===== src/rtl/sync_fifo.sv =====
// Single-clock FIFO with occupancy counter, full/empty/almost flags and sticky error flags.
// Latency: write visible in count/flags 1 cycle after the edge. Registered read data is 1 cycle; in FWFT mode it is combinational.
// Backpressure: a write while full and a read while empty are dropped and set the sticky overflow or underflow flag.
//
// Ports: wclk/wrst_n (single clock, synchronous active-low reset), winc/wdata (write),
//        rinc/rdata (read), wfull/rempty/walmost_full/ralmost_empty (status), count (occupancy),
//        overflow/underflow (sticky errors, cleared only by reset).
// Build option: define SYNC_FIFO_FWFT_EN for first-word fall-through read data.
module sync_fifo #(
  parameter int DATASIZE      = 8,
  parameter int ADDRSIZE      = 4,
  parameter int AFULL_THRESH  = 14,
  parameter int AEMPTY_THRESH = 2
) (
  input  logic                wclk,
  input  logic                wrst_n,
  input  logic                winc,
  input  logic [DATASIZE-1:0] wdata,
  input  logic                rinc,
  output logic [DATASIZE-1:0] rdata,
  output logic                wfull,
  output logic                rempty,
  output logic                walmost_full,
  output logic                ralmost_empty,
  output logic [ADDRSIZE:0]   count,
  output logic                overflow,
  output logic                underflow
);

  localparam int DEPTH = 2 ** ADDRSIZE;
  localparam logic [ADDRSIZE:0] DEPTH_C  = DEPTH[ADDRSIZE:0];
  localparam logic [ADDRSIZE:0] AFULL_C  = AFULL_THRESH[ADDRSIZE:0];
  localparam logic [ADDRSIZE:0] AEMPTY_C = AEMPTY_THRESH[ADDRSIZE:0];

  logic [DATASIZE-1:0] mem [DEPTH];
  logic [ADDRSIZE:0]   wptr;
  logic [ADDRSIZE:0]   rptr;
  logic                wr_acc;
  logic                rd_acc;

  // Status flags are pure decodes of the occupancy register.
  assign wfull         = (count == DEPTH_C);
  assign rempty        = (count == '0);
  assign walmost_full  = (count >= AFULL_C);
  assign ralmost_empty = (count <= AEMPTY_C);

  // Acceptance looks at the flags as they stood at the start of the cycle,
  // so on a full FIFO a simultaneous read does not make room for the write.
  assign wr_acc = winc && !wfull;
  assign rd_acc = rinc && !rempty;

  // Array has no reset; writes are suppressed while reset is asserted so a
  // reset cycle never leaves a stray word behind.
  always_ff @(posedge wclk) begin
    if (wrst_n && wr_acc) begin
      mem[wptr[ADDRSIZE-1:0]] <= wdata;
    end
  end

  always_ff @(posedge wclk) begin
    if (!wrst_n) begin
      wptr      <= '0;
      rptr      <= '0;
      count     <= '0;
      overflow  <= 1'b0;
      underflow <= 1'b0;
    end else begin
      if (wr_acc) begin
        wptr <= wptr + 1'b1;
      end
      if (rd_acc) begin
        rptr <= rptr + 1'b1;
      end
      case ({wr_acc, rd_acc})
        2'b10:   count <= count + 1'b1;
        2'b01:   count <= count - 1'b1;
        default: count <= count;
      endcase
      if (winc && wfull) begin
        overflow <= 1'b1;
      end
      if (rinc && rempty) begin
        underflow <= 1'b1;
      end
    end
  end

`ifdef SYNC_FIFO_FWFT_EN
  // Head word is always on the output; rinc pops it.
  assign rdata = mem[rptr[ADDRSIZE-1:0]];
`else
  // Registered read: rdata updates only on an accepted read and holds otherwise.
  always_ff @(posedge wclk) begin
    if (!wrst_n) begin
      rdata <= '0;
    end else if (rd_acc) begin
      rdata <= mem[rptr[ADDRSIZE-1:0]];
    end
  end
`endif

endmodule

===== config.mk =====
export PLATFORM = asap7
export DESIGN_NAME = sync_fifo
export DESIGN_NICKNAME = d
export VERILOG_FILES = /design/src/rtl/sync_fifo.sv
export SDC_FILE = /design/constraint.sdc
export NUM_CORES = 1
export LEC_CHECK = 0
export BUFFER_PORTS_ARGS = -buffer_cell BUFx2_ASAP7_75t_R
export CAP_MARGIN = 15
export CORE_AREA = 1 1 14.4 14.6
export CORNER = TC
export DETAILED_ROUTE_END_ITERATION = 6
export DIE_AREA = 0 0 15.4 15.6
export HOLD_SLACK_MARGIN = 12.0
export PLACE_DENSITY = 0.81
export SYNTH_ARGS = -nofsm -noshare
export SYNTH_HDL_FRONTEND = slang
export SYNTH_SLANG_ARGS = --single-unit

===== constraint.sdc =====
# times in ps, capacitances in fF
create_clock -name wclk -period 831 [get_ports wclk]
set_input_delay 124.65 -clock wclk [delete_from_list [all_inputs] [get_ports wclk]]
set_output_delay 124.65 -clock wclk [all_outputs]
set_load 5 [all_outputs]

==> metrics.csv, run 1 <==
metric,value,unit
cts-buffers-inserted,17,
worst_slew_pin_slew,240,ps
grt_max_degree,76,
p_int,545,uW
synth_area_leaders,"DFFHQNx1 (43%), AO21x1 (11%), NOR2x1 (8.5%)",
cpPeakStageDelay,82,ps
syn_area,103,um2
cts_setup_buffers,0,
synth_cells,799,
p_comb_share,30.6,%
setup_slack,413,ps
place.gp.congestion,0.563,
cts_buffer_depth,2,
cp-end-kind,flip-flop,
ant_nets,0,
core,180,um2
critPathArrivalTime,495,ps
yosys_warnings,1,
track_usage,9.60,%
grt_pass1_wl,3.00,mm
cap_violations,0,
syn_nets,813,
port_buffers,30,
die_h,15.6,um
setup_tns,0,ps
first_iter_violations,161,
layout_min_cycle_time,418,ps
power_leakage,0.0999,uW
path_clk_slew,16,ps
drive_above_1_share,25.5,%
root_buffer,BUFx4,
final_hold_viol_count,0,
synth_cell_type_count,28,
fmax,2390,MHz
wl,1.86,mm
hold_depth,2,
diodes,0,
crit_slowest_cell,DFFHQNx1,
cp-start-kind,flip-flop,
synth_seq_area_share,42.6,%
htree_levels,4,
drc_errors,0,
worst-path-stages,10,
swShare,31.7,%
firstDrtPassIters,4,
path_buf_inv,2,
num-fill-cells,854,
post-dp-hpwl,1.24,mm
insertion_delay,86,ps
via_count,6727,
synth_top_area_share,42.6,%
reg2regPathDepth,10,
slew_headroom,24.9,%
crit_family,simple AND/OR/NAND/NOR gates,
setup_viol,0,
clock_power_share,29.2,%
grt_pass1_vias,6070,
syn_avg_cell_area,0.129,um2
whs_endpoint,mem[11][5]$_DFFE_PP_,
grt_overflow_total,0,
r2r-end,count[3]$_SDFFE_PN0P_,
path_cells,AND5x2 -> NOR2x1 -> AND2x2 -> FAx1 -> INVx1 -> FAx1 -> INVx1 -> OR3x1 -> AND4x1 -> AO21x1,
post-place-cells,860,
ios,31,
row_count,50,
timing.hold.ws,65.5,ps
drv_slew,0,
area_delta_synth_final,5.22,%
die_x,15.4,um
fin_crit_sh,50.3,%
worst_clock_skew,6.57,ps
final_nets,793,
start_util,57.4,%
cts_resized,0,
dp_slack,398,ps
sequentialPowerShare,40.2,%
instances_no_fill,892,
wl_per_cell,2.09,um
cp_data_required_time,908,ps
holdCritPathClass,reg -> reg,
switchingPower,253,uW
cts_tree,done,
yosys.area.top_type,DFFHQNx1,
cp_max_fo,15,
yosys_register_bits,151,
cts_hold_buf,0,
rr_startpoint,count[4]$_SDFFE_PN0P_,
worst-setup-path-type,reg -> reg,
rsz0062_at_grt,no,
clock-sinks,151,
dieArea,240,um2
vdd_drop_max,2.35,mV
reg2reg_slack,413,ps
viasPerCell,7.54,
worstHoldStart,mem[11][5]$_DFFE_PP_,
status,finished clean,
power.density,7350,nW/um2
[flip-flops by register name, indices dropped and copies added (netlist names)]
name,count
overflow,1
wptr,4
count,5
underflow,1
mem,128
rptr,4
rdata,8
[power groups by stage]
stage	Combinational, uW	Sequential, uW	Clock [uW]
5_1_grt	255	323	241
2_1_floorplan	225	317	0
6_report	244	321	234
3_5_place_dp	243	328	0
3_3_place_gp	240	327	0
4_1_cts	244	321	235
[final cells by class]
type                            count  area, um2  area share (%)
Multi-Input combinational cell    516       50.5            46.4
Sequential cell                   151       44.1            40.5
Clock buffer                       23       5.39            4.96
Tap cell                          100       2.92            2.68
Inverter                           62       2.78            2.56
Timing Repair Buffer               31       2.27            2.09
Clock inverter                      9      0.846           0.777
[cells in the mapped netlist, drive strengths merged]
library cell and count:
OR4 3, NOR2 100, OR3 23, BUF 70, AO21 136, AOI21 1, INV 62, XNOR2 6
AND4 10, AND5 1, OR5 2, OA21 35, DFFHQN 151, AO221 8, NAND2 72, OA211 42
FA 2, AOI221 16, OR2 1, AND3 13, AND2 45
[cell families (layout without fill, tap and decap cells)]
logic type      count (synthesis)  count (layout)  share of synthesized area [%]
xor+xnor                        6               6                          0.945
buf+inv                       132             125                           8.56
fa+ha+maj                       2               2                          0.395
simple gates                  270             270                           23.3
compound gates                238             238                           24.2
flops                         151             151                           42.6
[how the worst max path moves through the flow]
stage                               start                     to
detailed placement                   rinc  count[3]$_SDFFE_PN0P_
floorplan           count[4]$_SDFFE_PN0P_  count[3]$_SDFFE_PN0P_
CTS                 count[4]$_SDFFE_PN0P_  count[3]$_SDFFE_PN0P_
global route        count[4]$_SDFFE_PN0P_  count[3]$_SDFFE_PN0P_
finish              count[4]$_SDFFE_PN0P_  count[3]$_SDFFE_PN0P_
global placement                     rinc  count[3]$_SDFFE_PN0P_
[per-layer routing]
layer	global-route usage (%)	vias up	routed length, um	share of wire, %
M7	0	-	0	0
M6	0	0	0	0
M5	1.97	0	27	1.4
M4	2.58	38	155	8.3
M3	20.2	356	942	51
M2	21.7	3704	737	40
M1	-	2629	-	-
[worst min-delay path: stages (launching register included)]
cell and delay [ps]:
DFFHQNx1 53, NAND2x1 10, OA21x2 16
[per-stage QoR]
step | instance area, um2 | util [%] | total power [uW]
final | 109 | 60.4 | 799
after global routing | 109 | 60.4 | 819
after CTS | 109 | 60.4 | 800
after detailed placement | 103 | 56.9 | 571
after global placement | 103 | 56.9 | 568
after floorplan | 103 | - | 541
[cells in the final DEF (no fill, tap or decap)]
master	n
AND5x2	1
BUFx2	31
OA211x2	42
AO21x1	129
INVx6	2
DFFHQNx3	1
AO221x1	8
OR2x2	1
AOI221x1	16
OR3x1	23
AND2x2	45
DFFHQNx1	150
AND4x1	9
NAND2x1	72
AND3x1	13
XNOR2x2	5
BUFx24	4
OA21x2	35
AO21x2	7
INVx3	3
XNOR2x1	1
AND4x2	1
BUFx3	1
INVx1	61
BUFx10	17
NOR2x1	100
FAx1	2
INVx5	5
AOI21x1	1
BUFx4	1
OR5x1	2
OR4x1	3
No activity file was read; power rests on OpenSTA's default activity.
==> run 2: changes to the inputs <==
Settings changed: CORE_AREA 1 1 14.4 14.6 to 1 1 14.7 14.9, DIE_AREA 0 0 15.4 15.6 to 0 0 15.7 15.9.
Clock period 831 ps to 340 ps, I/O delays scaled along.
==> run 2 against run 1 <==
  * Setup slack lost 400 ps
  * Critical endpoint unchanged
  * Clock power grew to 2.6 times the previous value
  * Routed wire length grew 6.5%
  * Cell area grew 3.8%
  * Critical path type unchanged
  * Sequential share of layout area shrank 1.5 points
  * First-iteration DRC count grew 40%
  * Maximum frequency grew 27%
  * Global-route usage grew 0.38 points
  * Final cell count grew 4.1%
  * Hold slack lost 49 ps
  * Clock skew shrank 1.2 ps
==> metrics.csv, run 2 (synthesized netlist as in run 1, its figures left out) <==
metric,value,unit
port_buffers,30,
layout_min_cycle_time,328,ps
diodes,0,
wl_per_cell,2.14,um
start_util,54.9,%
htree_levels,4,
wl,1.98,mm
via_count,6850,
post-dp-hpwl,1.30,mm
power_leakage,0.107,uW
root_buffer,BUFx4,
cts_tree,done,
power.density,18100,nW/um2
core,188,um2
holdCritPathClass,in -> reg,
crit_slowest_cell,DFFHQNx1,
slew_headroom,57.3,%
crit_family,simple AND/OR/NAND/NOR gates,
insertion_delay,85,ps
grt_pass1_wl,3.16,mm
grt_max_degree,62,
cpPeakStageDelay,64,ps
cts-buffers-inserted,17,
cap_violations,0,
fmax,3050,MHz
cp_data_required_time,418,ps
worst-setup-path-type,reg -> reg,
track_usage,9.97,%
status,finished clean,
setup_viol,0,
path_buf_inv,2,
cts_buffer_depth,2,
layout_common_cells,"DFFHQNx1 (149), AO21x1 (129), NOR2x1 (99)",
drc_errors,0,
grt_pass1_vias,6312,
fin_crit_sh,96.5,%
clock-sinks,151,
firstDrtPassIters,4,
final_common_cell,DFFHQNx1,
vdd_drop_max,5.44,mV
final_nets,828,
largest_reg_flops,128,
critPathArrivalTime,406,ps
row_count,51,
ios,31,
rsz0062_at_grt,no,
dieArea,250,um2
viasPerCell,7.37,
area_delta_synth_final,9.18,%
total_power,2040,uW
cp_max_fo,4,
path_cells,AND5x2 -> NOR2x2 -> AND2x4 -> FAx1 -> INVx1 -> FAx1 -> INVx1 -> OR3x1 -> AND4x1 -> AO21x1,
die_x,15.7,um
drive_above_1_share,28.9,%
cp-start-kind,flip-flop,
worst_clock_skew,5.33,ps
path_clk_slew,16,ps
ant_nets,0,
drv_slew,0,
cp-end-kind,flip-flop,
worst_slew_pin_slew,137,ps
final_hold_viol_count,0,
setup_tns,0,ps
place.gp.congestion,0.559,
grt_overflow_total,0,
first_iter_violations,226,
die_h,15.9,um
[run 2: cell types whose count changed in the layout (fill, tap and decap cells not counted), sizes merged]
cell	change
CKINVDC	+1
INV	-3
BUF	+37
[run 2: routing by layer]
layer | vias up | part of all wire, % | routed length [um] | GRT usage, %
M3 | 398 | 51 | 1000 | 20.3
M5 | 0 | 2.0 | 40 | 2.78
M7 | - | 0 | 0 | 0
M6 | 0 | 0 | 0 | 0
M1 | 2699 | - | - | -
M2 | 3718 | 38 | 756 | 22.8
M4 | 35 | 9.2 | 183 | 2.57
[run 2: final cells by class]
type	instances	area, um2
clock buffers	25	6.08
clock inverters	7	0.875
fillers	886	75.3
inverters	62	2.78
multi-input cells	516	50.6
flip-flops and latches	151	44.1
well taps	102	2.97
repair buffers	66	5.47
[run 2: path summary, 6_finish.rpt]
path	start	endpoint	slack (ps)	cells past startpoint
worst max-delay path	count[0]$_SDFFE_PN0P_	count[3]$_SDFFE_PN0P_	12	10
worst min register to register	mem[9][2]$_DFFE_PP_	mem[9][2]$_DFFE_PP_	66	2
worst max register to register	count[0]$_SDFFE_PN0P_	count[3]$_SDFFE_PN0P_	12	10
worst min-delay path	wdata[6]	mem[11][6]$_DFFE_PP_	16	2
[run 2: repair_timing]
action | CTS | global route
setup buffers | 0 | 2
endpoints found under the setup margin | 0 | 1
resized for setup | 0 | 0
hold buffers | 3 | 0
hold endpoints to repair | 6 | 0
[run 2: power breakdown]
| part | switching (uW) | leakage, uW | internal (uW) |
|---|---|---|---|
| Clock | 221 | 0.0102 | 393 |
| Combinational | 340 | 0.0641 | 316 |
| Sequential | 72.9 | 0.0330 | 695 |
[run 2: through the flow]
stage          hold WS [ps]  utilization (%)  cell area [um2]  setup WS, ps  std cells
2_1_floorplan          59.2                -              104         -40.0        799
6_report               16.3             60.0              113          12.0        929
3_3_place_gp           65.2             56.1              106          9.72        892
4_1_cts                15.1             59.9              113          3.46        927
3_5_place_dp           65.4             56.1              106          1.97        892
5_1_grt                13.8             60.0              113          1.55        929
==> run 3: changes to the inputs <==
Settings changed: CORE_AREA 1 1 14.7 14.9 to 0.5 0.5 14.2 14.4, DIE_AREA 0 0 15.7 15.9 to 0 0 14.7 14.9.
==> run 3 against run 2 <==
  * Clock-buffer cell count rose by 1
  * Total power rose by 0.42%
  * Maximum frequency barely moved
  * Register-to-register slack barely moved
  * Final cell count rose by 0.11%
  * Setup slack got worse by 0.15 ps
==> metrics.csv, run 3 (synthesized netlist as in run 1, its figures left out) <==
metric,value,unit
path_cells,AND4x2 -> AO21x1 -> AND2x4 -> FAx1 -> INVx1 -> FAx1 -> INVx1 -> OR3x1 -> AND4x1 -> AO21x1,
track_usage,11.3,%
wl_per_cell,2.12,um
holdCritPathClass,in -> reg,
rr_startpoint,count[0]$_SDFFE_PN0P_,
finalInstanceArea,113,um2
setup_viol,0,
drv_slew,0,
diodes,0,
reg2regPathDepth,10,
final_hold_viol_count,0,
cpPeakStageDelay,64,ps
grt_overflow_total,0,
ios,31,
dp_slack,8.91,ps
rsz0062_at_grt,no,
cp-start-kind,flip-flop,
layout_min_cycle_time,328,ps
setup_tns,0,ps
power.density,18100,nW/um2
post-dp-hpwl,1.30,mm
drive_above_1_share,29.0,%
die_x,14.7,um
r2r-end,count[3]$_SDFFE_PN0P_,
hold_depth,2,
cp-end-kind,flip-flop,
clock-sinks,151,
crit_slowest_cell,DFFHQNx1,
final_common_cell,DFFHQNx1,
whs_endpoint,mem[3][6]$_DFFE_PP_,
vdd_drop_max,5.77,mV
grt_pass1_vias,6331,
grt_max_degree,67,
fin_crit_sh,96.5,%
cts_setup_buffers,0,
first_iter_violations,228,
final_core_util,60.4,%
placed_area,105,um2
die_h,14.9,um
setup_slack,11.8,ps
cts_resized,0,
path_clk_slew,16,ps
core,187,um2
critPathArrivalTime,397,ps
dieArea,219,um2
ant_nets,0,
worst_slew_pin_slew,145,ps
timing.hold.ws,14.5,ps
row_count,51,
worst_clock_skew,9.62,ps
port_buffers,30,
cts_tree,done,
via_count,6815,
fmax,3050,MHz
cts-buffers-inserted,17,
start_util,55.2,%
viasPerCell,7.33,
cp_data_required_time,408,ps
cap_violations,0,
cp_max_fo,4,
area_delta_synth_final,9.42,%
htree_levels,4,
final_nets,829,
layout_common_cells,"DFFHQNx1 (149), AO21x1 (129), NOR2x1 (99)",
firstDrtPassIters,4,
worst-setup-path-type,reg -> reg,
slew_headroom,54.7,%
drc_errors,0,
worstHoldStart,wdata[6],
cts_buffer_depth,2,
root_buffer,BUFx4,
reg2reg_slack,12,ps
power_leakage,0.107,uW
place.gp.congestion,0.578,
wl,1.98,mm
status,finished clean,
grt_pass1_wl,3.12,mm
largest_reg_flops,128,
insertion_delay,88,ps
[run 3: per-stage QoR]
step | total power [uW] | instances
final | 2050 | 930
after global routing | 2100 | 930
after CTS | 2050 | 926
after detailed placement | 1430 | 891
after global placement | 1410 | 891
after floorplan | 1330 | 799
[run 3: worst max-delay path by stage]
stage,slack (ps),depth (start not counted),endpoint,start
after floorplan,-40,11,count[3]$_SDFFE_PN0P_,count[4]$_SDFFE_PN0P_
after global placement,13,10,count[3]$_SDFFE_PN0P_,count[1]$_SDFFE_PN0P_
after detailed placement,9,10,count[3]$_SDFFE_PN0P_,count[1]$_SDFFE_PN0P_
after CTS,6,10,count[3]$_SDFFE_PN0P_,count[1]$_SDFFE_PN0P_
after global routing,0.7,10,count[3]$_SDFFE_PN0P_,count[0]$_SDFFE_PN0P_
final,12,10,count[3]$_SDFFE_PN0P_,count[0]$_SDFFE_PN0P_
[run 3: what timing repair did]
| action | in CTS | in global routing |
|---|---|---|
| endpoints found under the setup margin | 0 | 1 |
| hold buffers | 3 | 4 |
| hold endpoints to repair | 5 | 17 |
[run 3: critical path, delay by kind of cell, from the launching register on]
| family | cells | cell delay [ps] |
|---|---|---|
| flip-flops | 1 | 64 |
| AND/OR/NAND/NOR | 4 | 124 |
| adder cells (fa/ha/maj) | 2 | 46 |
| AO/OA/AOI/OAI | 2 | 44 |
| buffers and inverters | 2 | 36 |
[run 3: routing by layer]
layer	track usage, %	up-vias	wire [um]
M1	-	2702	-
M2	25.7	3665	689
M3	22.8	400	1010
M4	3.55	48	231
M5	2.96	0	45
M6	0	0	0
M7	0	-	0
[run 3: cell type report]
type,instances,area [um2]
fillers,867,74.3
multi-input cells,516,50.6
flip-flops and latches,151,44.1
clock buffers,26,6.43
repair buffers,67,5.44
well taps,102,2.97
inverters,62,2.78
clock inverters,6,0.802
[run 3: report_power, final]
group / internal (uW) / switching, uW / total [uW]
Sequential: 695 / 67.7 / 763
Clock: 414 / 220 / 634
Combinational: 309 / 341 / 650
